This design was run with modified .lib files in place of the original ASAP7 PDK's. Gate delays, capacitances and power were changed (see the excerpt below), so these are not the results of the original ASAP7. The PDK's .lef, .gds and wire RC files are unchanged.

**src/rtl/fetch_pkg.sv**
```systemverilog
// Shared types and constants for the instruction-fetch front end.
package fetch_pkg;

  localparam int          INSTR_W = 32;
  localparam logic [31:0] PC_INC  = 32'd4;
  localparam logic [31:0] NOP     = 32'h0000_0013;

  // One buffered fetch result: the PC it was fetched from and the word returned.
  typedef struct packed {
    logic [31:0]        pc;
    logic [INSTR_W-1:0] instr;
  } fetch_entry_t;

  // Force a fetch address onto a word boundary.
  function automatic logic [31:0] align_pc(input logic [31:0] addr);
    return addr & 32'hFFFF_FFFC;
  endfunction

endpackage

```
**src/rtl/fetch_unit_if.sv**
```systemverilog
// Fetch front-end bus: instruction-memory handshake, IF/ID delivery and control inputs.
interface fetch_unit_if;
  import fetch_pkg::*;

  logic               stall;
  logic               redirect_valid;
  logic [31:0]        redirect_pc;
  logic               imem_req_valid;
  logic [31:0]        imem_req_addr;
  logic               imem_req_ready;
  logic               imem_resp_valid;
  logic [INSTR_W-1:0] imem_resp_data;
  logic               if_valid;
  logic [31:0]        if_pc;
  logic [INSTR_W-1:0] if_instruction;

  // Fetch unit side.
  modport master (
    input  stall, redirect_valid, redirect_pc,
    input  imem_req_ready, imem_resp_valid, imem_resp_data,
    output imem_req_valid, imem_req_addr,
    output if_valid, if_pc, if_instruction
  );

  // Memory / pipeline side.
  modport slave (
    output stall, redirect_valid, redirect_pc,
    output imem_req_ready, imem_resp_valid, imem_resp_data,
    input  imem_req_valid, imem_req_addr,
    input  if_valid, if_pc, if_instruction
  );
endinterface

```
**src/rtl/fetch_unit_chk.sv**
```systemverilog
// Simulation checks on the fetch unit's memory protocol and drop bookkeeping.
module fetch_unit_chk #(
  parameter int CW = 4
) (
  input logic          clk,
  input logic          reset,
  input logic          resp_valid,
  input logic [CW-1:0] inflight,
  input logic [CW-1:0] drop
);
  // A response must always correspond to an outstanding request.
  a_resp_has_request: assert property (@(posedge clk) disable iff (reset)
    resp_valid |-> (inflight != {CW{1'b0}}));

  // Stale responses can never exceed what is still in flight.
  a_drop_bounded: assert property (@(posedge clk) disable iff (reset)
    drop <= inflight);
endmodule

```
**src/rtl/fetch_unit_sync_fifo.sv**
```systemverilog
// Synchronous first-word-fall-through FIFO with flush and occupancy count.
module sync_fifo #(
  parameter int WIDTH = 64,
  parameter int DEPTH = 4
) (
  input  logic                   clk,
  input  logic                   reset,
  input  logic                   flush,
  input  logic                   push,
  input  logic [WIDTH-1:0]       push_data,
  input  logic                   pop,
  output logic [WIDTH-1:0]       pop_data,
  output logic [$clog2(DEPTH):0] count
);
  localparam int            AW        = $clog2(DEPTH);
  localparam logic [AW:0]   FULL_C    = (AW+1)'(DEPTH);
  localparam logic [AW:0]   ONE_C     = (AW+1)'(1);
  localparam logic [AW-1:0] PTR_ONE_C = AW'(1);

  logic [WIDTH-1:0] mem_r [DEPTH];
  logic [AW-1:0]    wr_ptr_r;
  logic [AW-1:0]    rd_ptr_r;
  logic [AW:0]      count_r;
  logic             push_ok_s;
  logic             pop_ok_s;

  // Qualify push/pop against current occupancy so overflow/underflow cannot corrupt state.
  always_comb begin
    push_ok_s = push && (count_r != FULL_C);
    pop_ok_s  = pop && (count_r != {(AW+1){1'b0}});
  end

  // Pointer and occupancy bookkeeping; flush empties the queue in one cycle.
  always_ff @(posedge clk) begin
    if (reset || flush) begin
      wr_ptr_r <= {AW{1'b0}};
      rd_ptr_r <= {AW{1'b0}};
      count_r  <= {(AW+1){1'b0}};
    end else begin
      if (push_ok_s) begin
        wr_ptr_r <= wr_ptr_r + PTR_ONE_C;
      end
      if (pop_ok_s) begin
        rd_ptr_r <= rd_ptr_r + PTR_ONE_C;
      end
      case ({push_ok_s, pop_ok_s})
        2'b10:   count_r <= count_r + ONE_C;
        2'b01:   count_r <= count_r - ONE_C;
        default: count_r <= count_r;
      endcase
    end
  end

  // Storage write; entries are only ever read while counted valid, so no reset is needed.
  always_ff @(posedge clk) begin
    if (push_ok_s && !flush && !reset) begin
      mem_r[wr_ptr_r] <= push_data;
    end
  end

  assign pop_data = mem_r[rd_ptr_r];
  assign count    = count_r;
endmodule

```
**src/rtl/fetch_unit.sv**
```systemverilog
// Decoupled instruction-fetch front end: PC, credit-limited requests, response buffer, redirect flush.
module fetch_unit
  import fetch_pkg::*;
#(
  parameter int          DEPTH    = 4,
  parameter logic [31:0] RESET_PC = 32'h0000_0000
) (
  input logic          clk,
  input logic          reset,
  fetch_unit_if.master bus
);
  localparam int            AW      = $clog2(DEPTH);
  localparam int            CW      = AW + 2;
  localparam logic [CW-1:0] DEPTH_C = CW'(DEPTH);
  localparam logic [CW-1:0] ZERO_C  = {CW{1'b0}};
  localparam logic [CW-1:0] ONE_C   = CW'(1);

  logic [31:0]   fetch_pc_r;
  logic [31:0]   resp_pc_r;
  logic [CW-1:0] inflight_r;
  logic [CW-1:0] drop_r;

  logic [AW:0]   fifo_count_s;
  logic [CW-1:0] count_ext_s;
  logic [CW-1:0] credit_s;
  logic          req_valid_s;
  logic          accept_s;
  logic          resp_s;
  logic          keep_s;
  logic          head_valid_s;
  logic          pop_s;
  logic [31:0]   redirect_target_s;
  fetch_entry_t  push_entry_s;
  fetch_entry_t  head_entry_s;

  // Request credit, response classification and dequeue decisions.
  always_comb begin
    count_ext_s       = {1'b0, fifo_count_s};
    credit_s          = count_ext_s + inflight_r - drop_r;
    req_valid_s       = !reset && !bus.redirect_valid && (credit_s < DEPTH_C);
    accept_s          = req_valid_s && bus.imem_req_ready;
    // A response with nothing outstanding is illegal and ignored.
    resp_s            = bus.imem_resp_valid && (inflight_r != ZERO_C);
    keep_s            = resp_s && (drop_r == ZERO_C) && !bus.redirect_valid;
    head_valid_s      = (fifo_count_s != {(AW+1){1'b0}});
    pop_s             = head_valid_s && !bus.stall && !bus.redirect_valid;
    redirect_target_s = align_pc(bus.redirect_pc);
    push_entry_s.pc    = resp_pc_r;
    push_entry_s.instr = bus.imem_resp_data;
  end

  // PC and outstanding-request bookkeeping; redirect turns everything in flight stale.
  always_ff @(posedge clk) begin
    if (reset) begin
      fetch_pc_r <= RESET_PC;
      resp_pc_r  <= RESET_PC;
      inflight_r <= ZERO_C;
      drop_r     <= ZERO_C;
    end else if (bus.redirect_valid) begin
      fetch_pc_r <= redirect_target_s;
      resp_pc_r  <= redirect_target_s;
      inflight_r <= inflight_r - {{(CW-1){1'b0}}, resp_s};
      drop_r     <= inflight_r - {{(CW-1){1'b0}}, resp_s};
    end else begin
      if (accept_s) begin
        fetch_pc_r <= fetch_pc_r + PC_INC;
      end
      if (keep_s) begin
        resp_pc_r <= resp_pc_r + PC_INC;
      end
      inflight_r <= inflight_r + {{(CW-1){1'b0}}, accept_s} - {{(CW-1){1'b0}}, resp_s};
      if (resp_s && (drop_r != ZERO_C)) begin
        drop_r <= drop_r - ONE_C;
      end
    end
  end

  sync_fifo #(
    .WIDTH ($bits(fetch_entry_t)),
    .DEPTH (DEPTH)
  ) u_fifo (
    .clk       (clk),
    .reset     (reset),
    .flush     (bus.redirect_valid),
    .push      (keep_s),
    .push_data (push_entry_s),
    .pop       (pop_s),
    .pop_data  (head_entry_s),
    .count     (fifo_count_s)
  );

  // Output drive; head fields read as zero while the buffer is empty.
  always_comb begin
    bus.imem_req_valid = req_valid_s;
    bus.imem_req_addr  = fetch_pc_r;
    bus.if_valid       = head_valid_s;
    if (head_valid_s) begin
      bus.if_pc          = head_entry_s.pc;
      bus.if_instruction = head_entry_s.instr;
    end else begin
      bus.if_pc          = 32'h0000_0000;
      bus.if_instruction = 32'h0000_0000;
    end
  end

  fetch_unit_chk #(.CW(CW)) u_chk (
    .clk        (clk),
    .reset      (reset),
    .resp_valid (bus.imem_resp_valid),
    .inflight   (inflight_r),
    .drop       (drop_r)
  );
endmodule

```
**src/flat_wrapper.sv**
```systemverilog
// flat-port wrapper written by rule: the top's interface ports become plain ports
module fetch_unit_flat import fetch_pkg::*;
#(
  parameter int          DEPTH    = 4,
  parameter logic [31:0] RESET_PC = 32'h0000_0000
)
  (clk, reset, bus_stall, bus_redirect_valid, bus_redirect_pc, bus_imem_req_ready, bus_imem_resp_valid, bus_imem_resp_data, bus_imem_req_valid, bus_imem_req_addr, bus_if_valid, bus_if_pc, bus_if_instruction);
  fetch_unit_if bus_i ();
  input logic clk;
  input logic reset;
  input wire logic [$bits(bus_i.stall)-1:0] bus_stall;
  input wire logic [$bits(bus_i.redirect_valid)-1:0] bus_redirect_valid;
  input wire logic [$bits(bus_i.redirect_pc)-1:0] bus_redirect_pc;
  input wire logic [$bits(bus_i.imem_req_ready)-1:0] bus_imem_req_ready;
  input wire logic [$bits(bus_i.imem_resp_valid)-1:0] bus_imem_resp_valid;
  input wire logic [$bits(bus_i.imem_resp_data)-1:0] bus_imem_resp_data;
  output wire logic [$bits(bus_i.imem_req_valid)-1:0] bus_imem_req_valid;
  output wire logic [$bits(bus_i.imem_req_addr)-1:0] bus_imem_req_addr;
  output wire logic [$bits(bus_i.if_valid)-1:0] bus_if_valid;
  output wire logic [$bits(bus_i.if_pc)-1:0] bus_if_pc;
  output wire logic [$bits(bus_i.if_instruction)-1:0] bus_if_instruction;
  assign bus_i.stall = bus_stall;
  assign bus_i.redirect_valid = bus_redirect_valid;
  assign bus_i.redirect_pc = bus_redirect_pc;
  assign bus_i.imem_req_ready = bus_imem_req_ready;
  assign bus_i.imem_resp_valid = bus_imem_resp_valid;
  assign bus_i.imem_resp_data = bus_imem_resp_data;
  assign bus_imem_req_valid = bus_i.imem_req_valid;
  assign bus_imem_req_addr = bus_i.imem_req_addr;
  assign bus_if_valid = bus_i.if_valid;
  assign bus_if_pc = bus_i.if_pc;
  assign bus_if_instruction = bus_i.if_instruction;
  fetch_unit #(.DEPTH(DEPTH), .RESET_PC(RESET_PC)) u_core (.clk(clk), .reset(reset), .bus(bus_i));
endmodule
```
**config.mk**
```make
export PLATFORM = asap7
export DESIGN_NAME = fetch_unit_flat
export DESIGN_NICKNAME = d
export VERILOG_FILES = /design/src/rtl/fetch_pkg.sv /design/src/rtl/fetch_unit_if.sv /design/src/rtl/fetch_unit_chk.sv /design/src/rtl/fetch_unit_sync_fifo.sv /design/src/rtl/fetch_unit.sv /design/src/flat_wrapper.sv
export SDC_FILE = /design/constraint.sdc
export NUM_CORES = 1
export LEC_CHECK = 0
export CELL_PAD_IN_SITES_DETAIL_PLACEMENT = 0
export CELL_PAD_IN_SITES_GLOBAL_PLACEMENT = 1
export CORE_MARGIN = 1.2
export CORE_UTILIZATION = 54
export CORNER = WC
export CTS_CLUSTER_DIAMETER = 30
export DETAILED_ROUTE_END_ITERATION = 10
export DONT_BUFFER_PORTS = 1
export PLACE_DENSITY = 0.95
export SYNTH_ARGS = -nofsm -noshare
export SYNTH_HDL_FRONTEND = slang
export SYNTH_SLANG_ARGS = --single-unit
export TNS_END_PERCENT = 5
export WC_NLDM_LIB_FILES = /design/modified/asap7sc7p5t_AO_RVT_SS_nldm_211120.lib /design/modified/asap7sc7p5t_INVBUF_RVT_SS_nldm_220122.lib /design/modified/asap7sc7p5t_OA_RVT_SS_nldm_211120.lib /design/modified/asap7sc7p5t_SIMPLE_RVT_SS_nldm_211120.lib /design/modified/asap7sc7p5t_SEQ_RVT_SS_nldm_220123.lib
```
**constraint.sdc**
```tcl
# times in ps, capacitances in fF
create_clock -name clk -period 2280 [get_ports clk]
set_input_delay 228 -clock clk [delete_from_list [all_inputs] [get_ports clk]]
set_output_delay 228 -clock clk [all_outputs]
set_load 5 [all_outputs]
```
**asap7_excerpts/config.mk**
```make
# Some lines of asap7/config.mk
# A value set with ?= is a default, which the design's own settings replace.
export DONT_USE_CELLS          = *x1p*_ASAP7* *xp*_ASAP7*
export DONT_USE_CELLS          += SDF* ICG*
export PLACE_DENSITY ?= 0.60
export MIN_ROUTING_LAYER       ?= M2
export MIN_CLK_ROUTING_LAYER   ?= M4
export MAX_ROUTING_LAYER       ?= M7
```
**asap7_excerpts/tech.lef**
```lef
# Some lines of asap7/lef/asap7_tech_1x_201209.lef
LAYER M2
  TYPE ROUTING ;
  DIRECTION HORIZONTAL ;
  WIDTH 0.018 ;
  PITCH 0.045 0.036 ;
END M2
LAYER M3
  TYPE ROUTING ;
  DIRECTION VERTICAL ;
  PITCH 0.036 ;
  WIDTH 0.018 ;
END M3
LAYER M4
  TYPE ROUTING ;
  DIRECTION HORIZONTAL ;
  PITCH 0.048 ;
  WIDTH 0.024 ;
END M4
LAYER M5
  TYPE ROUTING ;
  DIRECTION VERTICAL ;
  PITCH 0.048 ;
  WIDTH 0.024 ;
END M5
LAYER M6
  TYPE ROUTING ;
  DIRECTION HORIZONTAL ;
  PITCH 0.064 ;
  WIDTH 0.032 ;
END M6
LAYER M7
  TYPE ROUTING ;
  DIRECTION VERTICAL ;
  PITCH 0.064 ;
  WIDTH 0.032 ;
  TYPE ROUTING ;
  DIRECTION VERTICAL ;
END M7
# Some lines of asap7/lef/asap7sc7p5t_28_R_1x_220121a.lef
SITE asap7sc7p5t
  CLASS CORE ;
  SIZE 0.054 BY 0.270 ;
END asap7sc7p5t
```
**asap7_excerpts/setRC.tcl**
```tcl
# Some lines of asap7/setRC.tcl
# kohm/um and fF/um, for estimates until the routed wires are extracted.
set_layer_rc -layer M2 -resistance 4.62311E-02 -capacitance 1.84542E-01
set_layer_rc -layer M3 -resistance 3.63251E-02 -capacitance 1.53955E-01
set_layer_rc -layer M4 -resistance 2.03083E-02 -capacitance 1.89434E-01
set_layer_rc -layer M5 -resistance 1.93005E-02 -capacitance 1.71593E-01
set_layer_rc -layer M6 -resistance 1.18619E-02 -capacitance 1.76146E-01
set_layer_rc -layer M7 -resistance 1.25311E-02 -capacitance 1.47030E-01
set_wire_rc -signal -resistance 3.23151E-02 -capacitance 1.73323E-01
set_wire_rc -clock -resistance 5.13971E-02 -capacitance 1.44549E-01
```
**asap7_excerpts/modified/cells.lib**
```liberty
/* modified .lib (not the original values) */
/* An excerpt, not the whole library; the values are the modified ones that the flow read. It holds,
   for a selection of cell families, the type with the most instances after synthesis of the first
   run. Some cells of the worst setup path after synthesis of the first run are included. Some of
   that path's arcs have their delay table, with only the index points near the path's slews and
   loads. Of an arc's conditions, only those that set its delay on the path are kept. The other
   tables are samples, cut to their first index points. All files have the units and conditions of
   the first. Everything else is left out. */
/* /design/modified/asap7sc7p5t_AO_RVT_SS_nldm_211120.lib (modified) */
library (asap7sc7p5t_AO_RVT_SS_nldm_211120) {
  delay_model : table_lookup;
  capacitive_load_unit (1,ff);
  leakage_power_unit : "1pW";
  time_unit : "1ps";
  voltage_unit : "1V";
  nom_voltage : 0.63;
  lu_table_template (delay_template_7x7_x1) {
    variable_1 : input_net_transition;
    variable_2 : total_output_net_capacitance;
  }
  cell (AO21x1_ASAP7_75t_R) {
    area : 0.08748;
    pin (Y) {
      direction : output;
      function : "(A1 * A2) + (B)";
      max_capacitance : 46.08;
      timing () {
        related_pin : "B";
        timing_sense : positive_unate;
        timing_type : combinational;
        when : "(!A1 * A2)";
        cell_fall (delay_template_7x7_x1) {
          index_1 ("10, 20");
          index_2 ("0.72, 1.44, 2.88");
          values ( \
            "28.3242, 32.3449, 39.2473", \
            "30.3636, 34.3944, 41.2968" \
          );
        }
      }
    }
    pin (A1) {
      direction : input;
      capacitance : 0.44762;
    }
    pin (A2) {
      direction : input;
      capacitance : 0.459579;
    }
    pin (B) {
      direction : input;
      capacitance : 0.460353;
    }
  }
  cell (AOI21x1_ASAP7_75t_R) {
    area : 0.11664;
    leakage_power () {
      value : 1410.84;
    }
    pin (Y) {
      direction : output;
      function : "(!A1 * !B) + (!A2 * !B)";
      max_capacitance : 23.04;
    }
    pin (A1) {
      direction : input;
      capacitance : 0.895621;
    }
    pin (A2) {
      direction : input;
      capacitance : 0.770256;
    }
    pin (B) {
      direction : input;
      capacitance : 0.927724;
    }
  }
}
/* /design/modified/asap7sc7p5t_INVBUF_RVT_SS_nldm_220122.lib (modified) */
library (asap7sc7p5t_INVBUF_RVT_SS_nldm_211120) {
  lu_table_template (delay_template_7x7_x1) {
    variable_1 : input_net_transition;
    variable_2 : total_output_net_capacitance;
  }
  cell (BUFx2_ASAP7_75t_R) {
    area : 0.0729;
    leakage_power () {
      value : 1471;
    }
    pin (Y) {
      direction : output;
      function : "A";
      max_capacitance : 92.16;
      timing () {
        related_pin : "A";
        timing_sense : positive_unate;
        timing_type : combinational;
        cell_fall (delay_template_7x7_x1) {
          index_1 ("10, 20, 40");
          index_2 ("1.44, 2.88");
          values ( \
            "33.7435, 39.0706", \
            "37.9022, 43.248", \
            "45.9876, 51.3423" \
          );
        }
      }
    }
    pin (A) {
      direction : input;
      capacitance : 0.45585;
    }
  }
  cell (INVx1_ASAP7_75t_R) {
    area : 0.04374;
    leakage_power () {
      value : 417.223;
    }
    pin (Y) {
      direction : output;
      function : "!A";
      max_capacitance : 46.08;
      timing () {
        related_pin : "A";
        timing_sense : negative_unate;
        timing_type : combinational;
        cell_fall (delay_template_7x7_x1) {
          index_1 ("40, 80");
          index_2 ("0.72, 1.44, 2.88");
          values ( \
            "23.711, 31.0642, 42.1399", \
            "31.9765, 42.5765, 58.1167" \
          );
        }
      }
    }
    pin (A) {
      direction : input;
      capacitance : 0.596129;
    }
  }
}
/* /design/modified/asap7sc7p5t_OA_RVT_SS_nldm_211120.lib (modified) */
library (asap7sc7p5t_OA_RVT_SS_nldm_211120) {
  lu_table_template (delay_template_7x7_x1) {
    variable_1 : input_net_transition;
    variable_2 : total_output_net_capacitance;
  }
  power_lut_template (power_template_7x7_x1) {
    variable_1 : input_transition_time;
    variable_2 : total_output_net_capacitance;
  }
  cell (OA21x2_ASAP7_75t_R) {
    area : 0.10206;
    leakage_power () {
      value : 1697.06;
    }
    pin (Y) {
      direction : output;
      function : "(A1 * B) + (A2 * B)";
      max_capacitance : 92.16;
      timing () {
        related_pin : "B";
        timing_sense : positive_unate;
        timing_type : combinational;
        when : "(A1 * !A2)";
        cell_fall (delay_template_7x7_x1) {
          index_1 ("40, 80");
          index_2 ("1.44, 2.88");
          values ( \
            "32.0937, 35.9926", \
            "40.8746, 45.009" \
          );
        }
      }
      internal_power () {
        related_pin : "B";
        when : "(!A1 * A2)";
        rise_power (power_template_7x7_x1) {
          index_1 ("5, 10");
          index_2 ("1.44, 2.88, 5.76");
          values ( \
            "0.105994, 0.11065, 0.114988", \
            "0.104511, 0.109003, 0.113416" \
          );
        }
      }
    }
    pin (A1) {
      direction : input;
      capacitance : 0.487355;
    }
    pin (A2) {
      direction : input;
      capacitance : 0.515778;
    }
    pin (B) {
      direction : input;
      capacitance : 0.505028;
    }
  }
}
/* /design/modified/asap7sc7p5t_SIMPLE_RVT_SS_nldm_211120.lib (modified) */
library (asap7sc7p5t_SIMPLE_RVT_SS_nldm_211120) {
  lu_table_template (delay_template_7x7_x1) {
    variable_1 : input_net_transition;
    variable_2 : total_output_net_capacitance;
  }
  power_lut_template (power_template_7x7_x1) {
    variable_1 : input_transition_time;
    variable_2 : total_output_net_capacitance;
  }
  cell (AND2x2_ASAP7_75t_R) {
    area : 0.08748;
    leakage_power () {
      value : 1151.81;
    }
    pin (Y) {
      direction : output;
      function : "(A * B)";
      max_capacitance : 92.16;
      timing () {
        related_pin : "B";
        timing_sense : positive_unate;
        timing_type : combinational;
        cell_rise (delay_template_7x7_x1) {
          index_1 ("20, 40");
          index_2 ("1.44, 2.88, 5.76");
          values ( \
            "30.8907, 36.2172, 45.6314", \
            "36.8052, 42.11, 51.5035" \
          );
        }
      }
    }
    pin (A) {
      direction : input;
      capacitance : 0.460921;
    }
    pin (B) {
      direction : input;
      capacitance : 0.5051;
    }
  }
  cell (FAx1_ASAP7_75t_R) {
    area : 0.20412;
    leakage_power () {
      value : 2098.07;
    }
    pin (CON) {
      direction : output;
      function : "(!A * !B) + (!A * !CI) + (!B * !CI)";
      max_capacitance : 46.08;
      timing () {
        related_pin : "B";
        timing_sense : negative_unate;
        timing_type : combinational;
        when : "(!A * CI)";
        cell_rise (delay_template_7x7_x1) {
          index_1 ("40, 80, 160");
          index_2 ("0.72, 1.44, 2.88, 5.76");
          values ( \
            "43.3322, 53.3763, 72.9852, 111.665", \
            "55.1036, 66.5981, 86.1632, 124.644", \
            "70.7082, 85.9904, 111.019, 152.361" \
          );
        }
      }
    }
    pin (SN) {
      direction : output;
      function : "(A * B * !CI) + (A * !B * CI) + (!A * B * CI) + (!A * !B * !CI)";
      max_capacitance : 46.08;
    }
    pin (A) {
      direction : input;
      capacitance : 2.15222;
    }
    pin (B) {
      direction : input;
      capacitance : 2.35491;
    }
    pin (CI) {
      direction : input;
      capacitance : 1.78701;
    }
  }
  cell (NAND2x1_ASAP7_75t_R) {
    area : 0.08748;
    leakage_power () {
      value : 662.935;
    }
    pin (Y) {
      direction : output;
      function : "(!A) + (!B)";
      max_capacitance : 46.08;
      timing () {
        related_pin : "A";
        timing_sense : negative_unate;
        timing_type : combinational;
        cell_fall (delay_template_7x7_x1) {
          index_1 ("20, 40, 80");
          index_2 ("1.44, 2.88, 5.76");
          values ( \
            "15.7525, 21.3207, 32.3271", \
            "19.5137, 25.8471, 37.062", \
            "25.0089, 32.7826, 45.7684" \
          );
        }
      }
      internal_power () {
        related_pin : "B";
        rise_power (power_template_7x7_x1) {
          index_1 ("5, 10, 20");
          index_2 ("0.72, 1.44, 2.88");
          values ( \
            "0.182704, 0.188419, 0.192576", \
            "0.1752, 0.182356, 0.187312", \
            "0.169374, 0.173233, 0.180459" \
          );
        }
      }
    }
    pin (A) {
      direction : input;
      capacitance : 0.869405;
    }
    pin (B) {
      direction : input;
      capacitance : 0.868977;
    }
  }
  cell (NOR2x1_ASAP7_75t_R) {
    area : 0.08748;
    leakage_power () {
      value : 1068.5;
    }
    pin (Y) {
      direction : output;
      function : "(!A * !B)";
      max_capacitance : 46.08;
      timing () {
        related_pin : "A";
        timing_sense : negative_unate;
        timing_type : combinational;
        cell_rise (delay_template_7x7_x1) {
          index_1 ("5, 10, 20");
          index_2 ("0.72, 1.44");
          values ( \
            "12.2713, 16.3634", \
            "13.7076, 17.83", \
            "16.1939, 20.3472" \
          );
        }
      }
    }
    pin (A) {
      direction : input;
      capacitance : 0.987215;
    }
    pin (B) {
      direction : input;
      capacitance : 1.00344;
    }
  }
  cell (OR2x2_ASAP7_75t_R) {
    area : 0.08748;
    pin (Y) {
      direction : output;
      function : "(A) + (B)";
      max_capacitance : 92.16;
      timing () {
        related_pin : "A";
        timing_sense : positive_unate;
        timing_type : combinational;
        cell_fall (delay_template_7x7_x1) {
          index_1 ("40, 80, 160");
          index_2 ("1.44, 2.88");
          values ( \
            "64.2109, 71.7569", \
            "75.5508, 83.5104", \
            "90.516, 98.8394" \
          );
        }
      }
    }
    pin (A) {
      direction : input;
      capacitance : 0.477764;
    }
    pin (B) {
      direction : input;
      capacitance : 0.491689;
    }
  }
  cell (OR3x1_ASAP7_75t_R) {
    area : 0.08748;
    leakage_power () {
      value : 1045.51;
    }
    pin (Y) {
      direction : output;
      function : "(A) + (B) + (C)";
      max_capacitance : 46.08;
    }
    pin (A) {
      direction : input;
      capacitance : 0.554671;
    }
    pin (B) {
      direction : input;
      capacitance : 0.516012;
    }
    pin (C) {
      direction : input;
      capacitance : 0.516538;
    }
  }
  cell (TIELOx1_ASAP7_75t_R) {
    area : 0.04374;
    leakage_power () {
      value : 0.947412;
    }
    pin (L) {
      direction : output;
      function : "0";
    }
  }
  cell (XNOR2x2_ASAP7_75t_R) {
    area : 0.16038;
    leakage_power () {
      value : 2525.57;
    }
    pin (Y) {
      direction : output;
      function : "(A * B) + (!A * !B)";
      max_capacitance : 92.16;
      timing () {
        related_pin : "B";
        timing_sense : negative_unate;
        timing_type : combinational;
        when : "!A";
        cell_rise (delay_template_7x7_x1) {
          index_1 ("10, 20, 40");
          index_2 ("1.44, 2.88, 5.76");
          values ( \
            "56.9641, 63.7728, 76.2823", \
            "60.8152, 67.6134, 80.1527", \
            "68.1269, 74.9367, 87.6457" \
          );
        }
      }
    }
    pin (A) {
      direction : input;
      capacitance : 0.866103;
    }
    pin (B) {
      direction : input;
      capacitance : 0.824439;
    }
  }
}
/* /design/modified/asap7sc7p5t_SEQ_RVT_SS_nldm_220123.lib (modified) */
library (asap7sc7p5t_SEQ_RVT_SS_nldm_220123) {
  lu_table_template (delay_template_7x7) {
    variable_1 : input_net_transition;
    variable_2 : total_output_net_capacitance;
  }
  power_lut_template (passive_power_template_7x1) {
    variable_1 : input_transition_time;
  }
  cell (DFFHQNx1_ASAP7_75t_R) {
    area : 0.2916;
    leakage_power () {
      value : 2487.11;
    }
    pin (QN) {
      direction : output;
      function : "IQN";
      max_capacitance : 46.08;
      timing () {
        related_pin : "CLK";
        timing_sense : non_unate;
        timing_type : rising_edge;
        cell_rise (delay_template_7x7) {
          index_1 ("5, 10, 20");
          index_2 ("0.72, 1.44, 2.88");
          values ( \
            "91.6284, 101.791, 118.432", \
            "94.0317, 104.188, 120.836", \
            "98.9263, 109.076, 125.718" \
          );
        }
      }
    }
    pin (CLK) {
      direction : input;
      capacitance : 0.491302;
      internal_power () {
        when : "(!D * !QN)";
        fall_power (passive_power_template_7x1) {
          index_1 ("5, 10, 20");
          values ( \
            "0.654388, 0.651339, 0.645398" \
          );
        }
      }
    }
    pin (D) {
      direction : input;
      capacitance : 0.577199;
    }
    ff (IQN,IQNN) {
      clocked_on : "CLK";
      next_state : "!D";
    }
  }
}
```
# results with the modified .lib
# Word level (Yosys, flattened, before mapping)
# Memory sizes are Yosys's and may differ from the RTL's. A register that Yosys moved wholly into a read port is not among the register bits.
# Cells that the tools add are included.
dict set report classes {
  add_sub_neg 12
  magnitude_cmp 1
  n_eq_ne 3
  n_mux 14
  n_reduce_logical 26
}
# cell count
set op_table {}
lappend op_table {{$mux W32} 6}
lappend op_table {{$add A32 B3 Y32 const B} 2}
lappend op_table {{$logic_and A1 B1 Y1} 13}
lappend op_table {{$mux W4} 3}
lappend op_table {{$reduce_bool A2 Y1} 4}
lappend op_table {{$reduce_bool A4 Y1} 2}
lappend op_table {{$sub A4 B1 Y4} 2}
lappend op_table {{$pmux W3 S2} 1}
lappend op_table {{$add A2 B1 Y2 const B} 2}
lappend op_table {{$add A3 B4 Y4} 1}
lappend op_table {{$add A4 B1 Y4} 1}
lappend op_table {{$logic_not A4 Y1} 1}
lappend op_table {{$lt A4 B3 Y1 const B} 1}
lappend op_table {{$mux W2} 2}
lappend op_table {{$sub A4 B1 Y4 const B} 1}
lappend op_table {{$sub A4 B4 Y4} 1}
lappend op_table {{$add A3 B1 Y3 const B} 1}
lappend op_table {{$logic_not A1 Y1} 3}
lappend op_table {{$ne A3 B3 Y1 const B} 1}
lappend op_table {{$reduce_bool A3 Y1} 1}
lappend op_table {{$sub A3 B1 Y3 const B} 1}
lappend op_table {{$eq A2 B1 Y1 const B} 1}
lappend op_table {{$eq A2 B2 Y1 const B} 1}
lappend op_table {{$mux W1} 2}
lappend op_table {{other kinds (2)} 2}
dict set report totals {
  register_bits 79
  mem_bits_rw 256
  inputBits 70
  out_inout_bits 98
  word_cells 66
  memories 1
}
# memory depth width read_ports rd_clocked_by_memory_dff wr line
set memory_table {}
lappend memory_table {u_core.u_fifo.mem_r 4 64 1 1 1 fetch_unit_sync_fifo.sv:20} ;# logic [WIDTH-1:0] mem_r [DEPTH];

# Longest topological paths before layout
# Gate-level depths: netlist of the first run.
dict set report depth {
  word_depth 9
  depth_mapped 14
  depth_no_buf 13
}

# Hierarchy
# Synthesis of the first run repeated with hierarchy kept, for this count alone.
dict set report hier_totals {
  cells_unflattened 2126
  area_unflattened_um2 254.815
}
# module n_inst cells_each area_each_um2 seq_area_each_um2
set by_module_without_submodules {}
lappend by_module_without_submodules {sync_fifo 1 1456 179.757 77.274}
lappend by_module_without_submodules {fetch_unit 1 670 75.058 19.829}

# Worst setup path after synthesis of the first run
# OpenSTA, ideal clock, no wires.
dict set report synth_path {
  path_type {flip-flop to flip-flop}
  start {register u_core.drop_r[1]}
  end {register u_core.inflight_r[2]}
  arrival_time_ps 845.7
  required_time_ps 2242.7
  setup_slack_ps 1397.0
  path_stages_with_launch 15
  n_path_buf 1
  period_less_slack_ps 883.0
  cell_sequence {DFFHQNx1 INVx1 FAx1 OA21x2 AO21x1 FAx1 XOR2x2 XNOR2x2 NAND2x1 OR2x2 BUFx2 FAx1 XNOR2x2 XNOR2x2 AND2x2}
}
dict set report synth_between {
  elab_chain_len 7
}
# element line
set synth_lines {}
lappend synth_lines {{start, declared} fetch_unit.sv:21} ;# logic [CW-1:0] drop_r;
lappend synth_lines {{start signal, assigned} fetch_unit.sv:63} ;# drop_r <= inflight_r - {{(CW-1){1'b0}}, resp_s};
lappend synth_lines {{start signal, assigned} fetch_unit.sv:73} ;# drop_r <= drop_r - ONE_C;
lappend synth_lines {{$sub A4 B4 Y4} fetch_unit.sv:39} ;# credit_s = count_ext_s + inflight_r - drop_r;
lappend synth_lines {{$lt A4 B3 Y1} fetch_unit.sv:40} ;# req_valid_s = !reset && !bus.redirect_valid && (credit_s < DEPTH_C);
lappend synth_lines {{$logic_and A1 B1 Y1} fetch_unit.sv:40}
lappend synth_lines {{$logic_and A1 B1 Y1} fetch_unit.sv:41} ;# accept_s = req_valid_s && bus.imem_req_ready;
lappend synth_lines {{$add A4 B1 Y4} fetch_unit.sv:71} ;# inflight_r <= inflight_r + {{(CW-1){1'b0}}, accept_s} - {{(CW-1){1'b0}}, resp_s};
lappend synth_lines {{$sub A4 B1 Y4} fetch_unit.sv:71}
lappend synth_lines {{$mux W4} fetch_unit.sv:59} ;# end else if (bus.redirect_valid) begin
lappend synth_lines {{end signal, assigned} fetch_unit.sv:62} ;# inflight_r <= inflight_r - {{(CW-1){1'b0}}, resp_s};
lappend synth_lines {{end signal, assigned} fetch_unit.sv:71}
lappend synth_lines {{end, declared} fetch_unit.sv:20} ;# logic [CW-1:0] inflight_r;
# Every way passes these cells.
# A chain may end at the register's enable or synchronous reset.

# The excerpt's cells in the synthesized netlist of the first run
# lib_cell count total_area_um2
set synth_cells_by_type {}
lappend synth_cells_by_type {DFFHQNx1 325 94.770}
lappend synth_cells_by_type {NAND2x1 260 22.745}
lappend synth_cells_by_type {OA21x2 216 22.045}
lappend synth_cells_by_type {INVx1 182 7.961}
lappend synth_cells_by_type {BUFx2 143 10.425}
lappend synth_cells_by_type {AND2x2 139 12.160}
lappend synth_cells_by_type {AOI21x1 105 12.247}
lappend synth_cells_by_type {AO21x1 85 7.436}
lappend synth_cells_by_type {NOR2x1 72 6.299}
lappend synth_cells_by_type {OR3x1 37 3.237}
lappend synth_cells_by_type {XNOR2x2 25 4.010}
lappend synth_cells_by_type {OR2x2 18 1.575}
lappend synth_cells_by_type {FAx1 4 0.816}
lappend synth_cells_by_type {TIELOx1 1 0.044}
lappend synth_cells_by_type {{types not in the excerpt (22)} 298 34.584}
lappend synth_cells_by_type {total 1910 240.351}

# Slew, load and delay along the worst setup path after synthesis of the first run
# OpenSTA, ideal clock, no wires.
dict set report synth_launch {
  path_type {flip-flop to flip-flop}
  launch_clock_arrival_ps 0.0
}
# lib_cell arc edges in_slew_ps fanout output_load_fF arc_delay_ps
set synth_path_arcs {}
lappend synth_path_arcs {DFFHQNx1 CLK->QN rise->rise 0.0 3 1.97 105.5}
lappend synth_path_arcs {INVx1 A->Y rise->fall 61.6 2 2.79 49.9}
lappend synth_path_arcs {FAx1 B->CON fall->rise 54.7 1 2.15 67.9}
lappend synth_path_arcs {FAx1 CON->SN rise->fall 112.2 2 0.96 41.5}
lappend synth_path_arcs {OA21x2 B->Y fall->fall 66.1 1 0.46 35.1}
lappend synth_path_arcs {AO21x1 B->Y fall->fall 12.4 1 1.79 34.5}
lappend synth_path_arcs {FAx1 CI->CON fall->rise 22.5 1 0.87 36.4}
lappend synth_path_arcs {XOR2x2 B->Y rise->fall 72.3 1 0.87 66.5}
lappend synth_path_arcs {XNOR2x2 A->Y fall->rise 22.1 6 3.28 70.7}
lappend synth_path_arcs {NAND2x1 A->Y rise->fall 41.8 9 4.41 32.1}
lappend synth_path_arcs {OR2x2 A->Y fall->fall 44.2 1 0.46 60.2}
lappend synth_path_arcs {BUFx2 A->Y fall->fall 19.1 2 2.30 40.7}
lappend synth_path_arcs {FAx1 CI->CON fall->rise 22.0 1 0.82 35.7}
lappend synth_path_arcs {XNOR2x2 B->Y rise->fall 72.2 1 0.74 84.4}
lappend synth_path_arcs {XNOR2x2 B->Y fall->rise 20.4 1 0.50 56.5}
lappend synth_path_arcs {AND2x2 B->Y rise->rise 20.8 1 0.58 27.9}
dict set report synth_path_end {
  arrival_time_ps 845.7
  required_time_ps 2242.7
  setup_slack_ps 1397.0
}

# results with the modified .lib
==> impl_metrics.tcl, run 1 <==
set metrics [dict create \
    numCtsBuffers 45 \
    wire_per_inst_um 2.336 \
    fin_nets 1875 \
    synth_top_area_share_pct 39.43 \
    clock_sinks 325 \
    use_m2_pct 22.26 \
    power_frac_comb_pct 18.7 \
    drive_above_1_share_pct 35.34 \
    place_area_um2 233.0 \
    overflow 0 \
    r2r_slack_ps 1309 \
    wl_um 4629 \
    antenna_left 0 \
    io_pins 168 \
    max_slew_margin_pct 12.54 \
    arrival_ps 990 \
    cp_cell_sequence "BUFx6f -> BUFx3 -> BUFx6f -> NAND2x1 -> OA211x2 -> OA21x2" \
    layout_min_cycle_time_ps 1218 \
    vias 15710 \
    critPathCaptureType "output port" \
    synth_area_um2 240.4 \
    power.internal_mw 0.3949 \
    timing.max_cap.violations 0 \
    power_density_mw_per_mm2 2055 \
    wl_m4_um 556 \
    crit_type "reg2out" \
    p_clk_share_pct 29.0 \
    hold_depth 1 \
    syn-instance-count 1910 \
    async_reset_ff_share_pct 0 \
    yosysWarnings 1 \
    m3WireLength_um 2218 \
    first_global_vias 14400 \
    ctsHoldBuffers 0 \
    slowest_stage "DFFHQNx3" \
    viasPerCell 7.928 \
    num_antenna_cells 0 \
    clock.fmax_mhz 820.7 \
    cts_tree "built" \
    path_delay_family "buffers and inverters" \
    dieArea_um2 552.1 \
    ctsHtreeMaxLevel 2 \
    ys.flop_type "DFFHQNx1" \
    start_kind "flip-flop" \
    clock_latency_ps 173 \
    synthTopCellsByArea "DFFHQNx1 39%, NAND2x1 9.5%, OA21x2 9.2%, OA211x2 6.7%, AOI21x1 5.1%" \
    grt_use_total_pct 9.848 \
    tightest_slew_ps 279.9 \
    yosysTopAreaCell "DFFHQNx1" \
    path_depth 6 \
    skew_ps 13.69 \
    cts_setup_buffers 0 \
    cts_root_buf "BUFx4" \
    p_seq_share_pct 52.3 \
    vdd_ir_drop_max_v 0.0008960 \
    crit_path_max_incr_delay_ps 218 \
    drt-pass1-iter-count 4 \
    die_w_um 23.50 \
    p_leak_nw 2256 \
    finalWeightedCongestion 0.5405 \
    syn_avg_cell_area_um2 0.1258 \
    syn_to_final_growth_pct 1.535 \
    die_y_um 23.50 \
    post_cts_resized 0 \
    crit_fanout 89 \
    start_util_pct 55.04 \
    fin_setup_tns_ps 0 \
    switching_share_pct 20.79 \
    cp_common_cell "BUFx6f" \
    core_um2 436.7 \
    setup-violations-final 0 \
    synth_seq_cells 325 \
    status "finished, final reports clean" \
    slew_viol_final 0 \
    drc 0 \
    switchingPower_mw 0.1042 \
    fp-row-count 77 \
    rsz0062_at_grt "no" \
    ys_types 36 \
    dr.first_iter.drc_count 285 \
    top_usage_layer "M2" \
    clock_path_buffers 3 \
    yosysSeqAreaShare_pct 39.43 \
    path_buf_inv 3 \
    hold_ws_ps 39.41 \
    reg2regPathDepth 12 \
    stdcell_area_um2 244.0 \
    cp.required_ps 2052 \
    io_buffer_count 0 \
    m4_usage_pct 3.880 \
    hold_path_class "in2reg" \
    hpwl_um 2931 \
    path_clk_slew_ps 26 \
    fin_crit_sh_pct 53.44 \
    globalRoutem3Util_pct 19.94 \
    finalHoldViolations 0 \
    grt_pass1_wl_um 7258 \
    grt_start_max_net_pins 90 \
    wl_m2_um 1745 \
]
==> registers in the layout, summed over array words and instances, names as in the netlist, named ones only <==
register                  count
u_core.drop_r                 4
u_core.u_fifo.rd_ptr_r        2
u_core.inflight_r             4
u_core.bus.imem_req_addr     30
u_core.u_fifo.count           3
u_core.resp_pc_r             30
u_core.u_fifo.wr_ptr_r        2
u_core.u_fifo.mem_r         248
==> kinds of logic (layout without fill, tap and decap cells) <==
family / Yosys count / after routing / share of synthesized area, %
buffers and inverters: 362 / 277 / 9.227
other: 1 / 4 / 0.01820
adders and majority gates: 4 / 4 / 0.3397
xor gates and xnor gates: 35 / 35 / 2.354
AOI/OAI and AO/OA: 585 / 585 / 26.27
and+or+nand+nor: 598 / 598 / 22.36
DFF: 325 / 325 / 39.43
==> layer usage <==
metal  vias to the layer above  share of wire (%)
M5                           0                2.4
M1                        6095                  -
M6                           0                  0
M7                           -                  0
M4                         132                 12
M2                        8595                 38
M3                         892                 48
==> cell usage in the layout (no fill, tap or decap), drive strengths merged <==
| cell | Yosys | layout |
|---|---|---|
| AOI21 | 105 | 105 |
| OA211 | 138 | 138 |
| NOR3 | 4 | 4 |
| INV | 183 | 186 |
| OA22 | 1 | 1 |
| AND3 | 13 | 13 |
| OA21 | 216 | 216 |
| AND2 | 139 | 139 |
| AO22 | 5 | 5 |
| OR2 | 19 | 19 |
| AOI221 | 1 | 1 |
| FA | 4 | 4 |
| OAI22 | 1 | 1 |
| BUF | 179 | 91 |
| OR4 | 32 | 32 |
| AOI211 | 4 | 4 |
| XNOR2 | 28 | 28 |
| AO21 | 85 | 85 |
| DFFHQN | 325 | 325 |
| NOR2 | 72 | 72 |
| NAND2 | 260 | 260 |
| AO32 | 15 | 15 |
| XOR2 | 7 | 7 |
| NAND3 | 3 | 3 |
| OR5 | 8 | 8 |
| AND4 | 11 | 11 |
| OAI21 | 11 | 11 |
| TIELO | 1 | 4 |
| OR3 | 37 | 37 |
| AO221 | 3 | 3 |
==> synth_stat cells, types with 5 or more instances <==
cell and instances:
AND2x2 139, AO22x1 5, AND3x1 13, XOR2x2 7, INVx1 182, BUFx2 143
DFFHQNx1 325, NOR2x1 72, OR4x1 30, AND4x1 11, OA21x2 216, BUFx6f 10
OR3x1 37, OAI21x1 11, BUFx3 26, OR2x2 18, AO32x1 15, NAND2x1 260
AO21x1 85, OA211x2 138, XNOR2x2 25, AOI21x1 105, OR5x1 8
==> through the flow <==
step           util [%]  worst slack (ps)  std cells  total power, mW
6_report          55.88              1062       1982           0.5014
5_1_grt           55.88              1024       1982           0.5136
4_1_cts           55.88              1060       1982           0.5028
3_5_place_dp      53.36              1249       1908           0.3625
3_3_place_gp      53.36              1260       1908           0.3607
2_1_floorplan         -              1397       1913           0.3593
==> worst paths after layout <==
kind                                                     end                  startpoint
worst min register to register    u_core.u_fifo.mem_r[1][56]  u_core.u_fifo.mem_r[1][56]
worst max register to register          u_core.inflight_r[2]        u_core.inflight_r[2]
worst max-delay path                  bus_if_instruction[12]                   flip-flop
worst min-delay path            u_core.bus.imem_req_addr[13]                       reset
==> layout make-up <==
type	count	area, um2
Tap cell	154	4.491
Clock inverter	3	0.2479
Timing Repair Buffer	20	2.100
Fill cell	2195	192.7
Tie cell	4	0.1750
Multi-Input combinational cell	1222	123.4
Sequential cell	325	94.83
Clock buffer	71	10.76
Inverter	183	8.077
==> power by group through the flow <==
stage          registers [mW]  clock network [mW]  logic [mW]
2_1_floorplan           0.265                   0      0.0942
3_3_place_gp            0.269                   0      0.0920
3_5_place_dp            0.269                   0      0.0934
4_1_cts                 0.262               0.147      0.0938
5_1_grt                 0.263               0.152      0.0984
6_report                0.262               0.146      0.0936
Note: power is estimated with default switching activity, not from simulation.
==> inputs of run 2 (changes only) <==
Settings changed: ABC_AREA from default to 1, CORE_UTILIZATION 54 to 46, PLACE_DENSITY 0.95 to 0.88.
Clock period 2280 ps to 1040 ps, I/O delays scaled along.
# results with the modified .lib
==> impl_metrics.tcl, run 2 <==
set metrics [dict create \
    ys.flop_type "DFFHQNx1" \
    vias 16630 \
    path_buf_inv 4 \
    mostFrequentLayoutCells "356 x AO21x1, 323 x DFFHQNx1, 278 x NAND2x1, 213 x OAI21x1, 165 x BUFx2" \
    num_antenna_cells 0 \
    ctsHtreeMaxLevel 1 \
    grt_use_total_pct 9.430 \
    r2r-end "u_core.bus.imem_req_addr[16]" \
    status "finished, final reports clean" \
    path_delay_family "buffers and inverters" \
    grt_start_max_net_pins 70 \
    drt-pass1-iter-count 4 \
    largest_register_ffs 248 \
    finalHoldViolations 0 \
    p_leak_nw 2330 \
    first_global_vias 15570 \
    final_common_cell "AO21x1" \
    clock.fmax_mhz 1087 \
    cts_tree "built" \
    die_y_um 25.60 \
    fin_nets 2062 \
    hold_path_class "in2reg" \
    layout_min_cycle_time_ps 920.1 \
    crit_path_max_incr_delay_ps 122 \
    tightest_slew_ps 269.4 \
    critPathCaptureType "flip-flop" \
    crit_fanout 21 \
    grt_pass1_wl_um 8077 \
    numCtsBuffers 22 \
    fin_crit_sh_pct 88.47 \
    cts_root_buf "BUFx8" \
    cp.required_ps 1151 \
    async_reset_ff_share_pct 0 \
    rsz0062_at_grt "no" \
    place_ws_ps 177.8 \
    crit_type "reg2reg" \
    drc 0 \
    clock_latency_ps 152 \
    fin_ws_ps 119.9 \
    slew_viol_final 0 \
    multiInputGateArea_um2 133.4 \
    p_clk_share_pct 25.6 \
    yosysTopAreaCell "DFFHQNx1" \
    switchingPower_mw 0.2745 \
    timing.max_cap.violations 0 \
    synth_seq_cells 325 \
    synth_area_um2 247.5 \
    overflow 0 \
    cts_setup_buffers 0 \
    start_util_pct 46.67 \
    skew_ps 16.02 \
    power.internal_mw 0.9080 \
    wire_per_inst_um 2.393 \
    r2r-start "u_core.inflight_r[2]" \
    r2r_slack_ps 120 \
    hold_end "u_core.inflight_r[0]" \
    slowest_stage "DFFHQNx1" \
    clock_sinks 325 \
    wl_um 5200 \
    power_density_mw_per_mm2 4516 \
    arrival_ps 1031 \
    antenna_left 0 \
    min-delay-start "bus_imem_req_ready" \
    setup-violations-final 0 \
    p_seq_share_pct 52.8 \
    vdd_ir_drop_max_v 0.001575 \
    num-fill-cells 2562 \
    fin_setup_tns_ps 0 \
    syn_avg_cell_area_um2 0.1298 \
    hpwl_um 3490 \
    yosysWarnings 1 \
    hold_depth 3 \
    synth_top_area_share_pct 38.28 \
    finalWeightedCongestion 0.5574 \
    drive_above_1_share_pct 18.17 \
    dieArea_um2 655.2 \
    cp_cell_sequence "INVx1 -> FAx1 -> INVx1 -> FAx1 -> XNOR2x2 -> NAND2x1 -> AOI21x1 -> NAND2x2 -> NAND2x2 -> INVx2 -> AOI22x1 -> BUFx2 -> AOI21x1" \
    place_inst 1967 \
    clock_path_buffers 3 \
    yosys-top-cells-count "356 x AO21x1, 325 x DFFHQNx1, 278 x NAND2x1, 213 x OAI21x1, 138 x NOR2x1" \
    hold_ws_ps 8.306 \
    core_um2 530.4 \
    yosysSeqAreaShare_pct 38.28 \
    io_pins 168 \
    die_w_um 25.60 \
    path_clk_slew_ps 27 \
    viasPerCell 7.651 \
    path_depth 13 \
    power_frac_comb_pct 21.6 \
    reg2regPathDepth 13 \
    io_buffer_count 0 \
    seqCellArea_um2 94.83 \
    start_kind "flip-flop" \
    switching_share_pct 23.17 \
    fp-row-count 85 \
    ctsHoldBuffers 164 \
    final_core_util_pct 49.46 \
    syn_to_final_growth_pct 5.978 \
    syn-instance-count 1907 \
    dr.first_iter.drc_count 239 \
    regMostFlops "u_core.u_fifo.mem_r" \
    yosys.cell_count.top_type "AO21x1" \
    finalNonFillerCells 2173 \
    max_slew_margin_pct 15.82 \
    ys_types 38 \
    synthTopCellsByArea "DFFHQNx1 38%, AO21x1 13%, OAI21x1 10%, NAND2x1 9.8%, AOI21x1 5.9%" \
]
==> run 2: final cells by class <==
type                    instances  area share (%)
clock buffers                  33           3.357
clock inverters                 6          0.1890
inverters                     110           1.912
well taps                     170           1.890
tie cells                       4         0.06669
repair buffers                187           5.574
flip-flops and latches        325           36.15
multi-input cells            1338           50.86
==> run 2: worst max path at each step <==
stage,start,endpoint,slack [ps]
6_report,u_core.inflight_r[2],u_core.bus.imem_req_addr[16],120
5_1_grt,u_core.inflight_r[2],u_core.bus.imem_req_addr[16],82
4_1_cts,u_core.inflight_r[2],u_core.bus.imem_req_addr[17],123
3_5_place_dp,u_core.inflight_r[2],u_core.bus.imem_req_addr[17],178
3_3_place_gp,u_core.inflight_r[2],u_core.bus.imem_req_addr[23],185
2_1_floorplan,u_core.inflight_r[2],u_core.bus.imem_req_addr[18],304
==> run 2: stage by stage <==
| stage | cell area [um2] | total power [mW] |
|---|---|---|
| after floorplan | 247.7 | 0.8671 |
| after detailed placement | 240.7 | 0.8825 |
| after global placement | 240.7 | 0.8780 |
| final | 262.3 | 1.185 |
| after global routing | 262.3 | 1.213 |
| after CTS | 262.1 | 1.188 |
==> run 2: worst register-to-register path, delay by kind of cell (launching register included) <==
family	cells	stage delay [ps]
xor gates and xnor gates	1	90
buffers and inverters	4	267
adders and majority gates	2	165
AOI/OAI and AO/OA	3	86
DFF	1	122
and+or+nand+nor	3	149
==> run 2: kinds of logic after synthesis <==
logic type      count (synthesis)  share of synthesized area, %
compound gates                763                         31.74
xor+xnor                       17                         1.107
fa+ha+maj                       4                        0.3298
buf+inv                       243                         7.792
flops                         325                         38.28
other cells                     1                       0.01767
simple gates                  554                         20.73
==> run 2: power by group through the flow <==
stage	Combinational (mW)	Clock, mW	Sequential (mW)
after floorplan	0.231	0	0.636
after global placement	0.238	0	0.640
after detailed placement	0.241	0	0.642
after CTS	0.255	0.306	0.626
after global routing	0.268	0.316	0.630
final	0.255	0.303	0.626
==> run 2: layer usage <==
| metal | track usage (%) | wire, um | vias to the layer above | share of wire [%] |
|---|---|---|---|---|
| M6 | 0 | 0 | 0 | 0 |
| M7 | 0 | 0 | - | 0 |
| M4 | 2.306 | 497 | 105 | 9.6 |
| M3 | 20.39 | 2606 | 834 | 50 |
| M2 | 21.55 | 2003 | 9174 | 39 |
| M5 | 1.175 | 92 | 0 | 1.8 |
| M1 | - | - | 6513 | - |
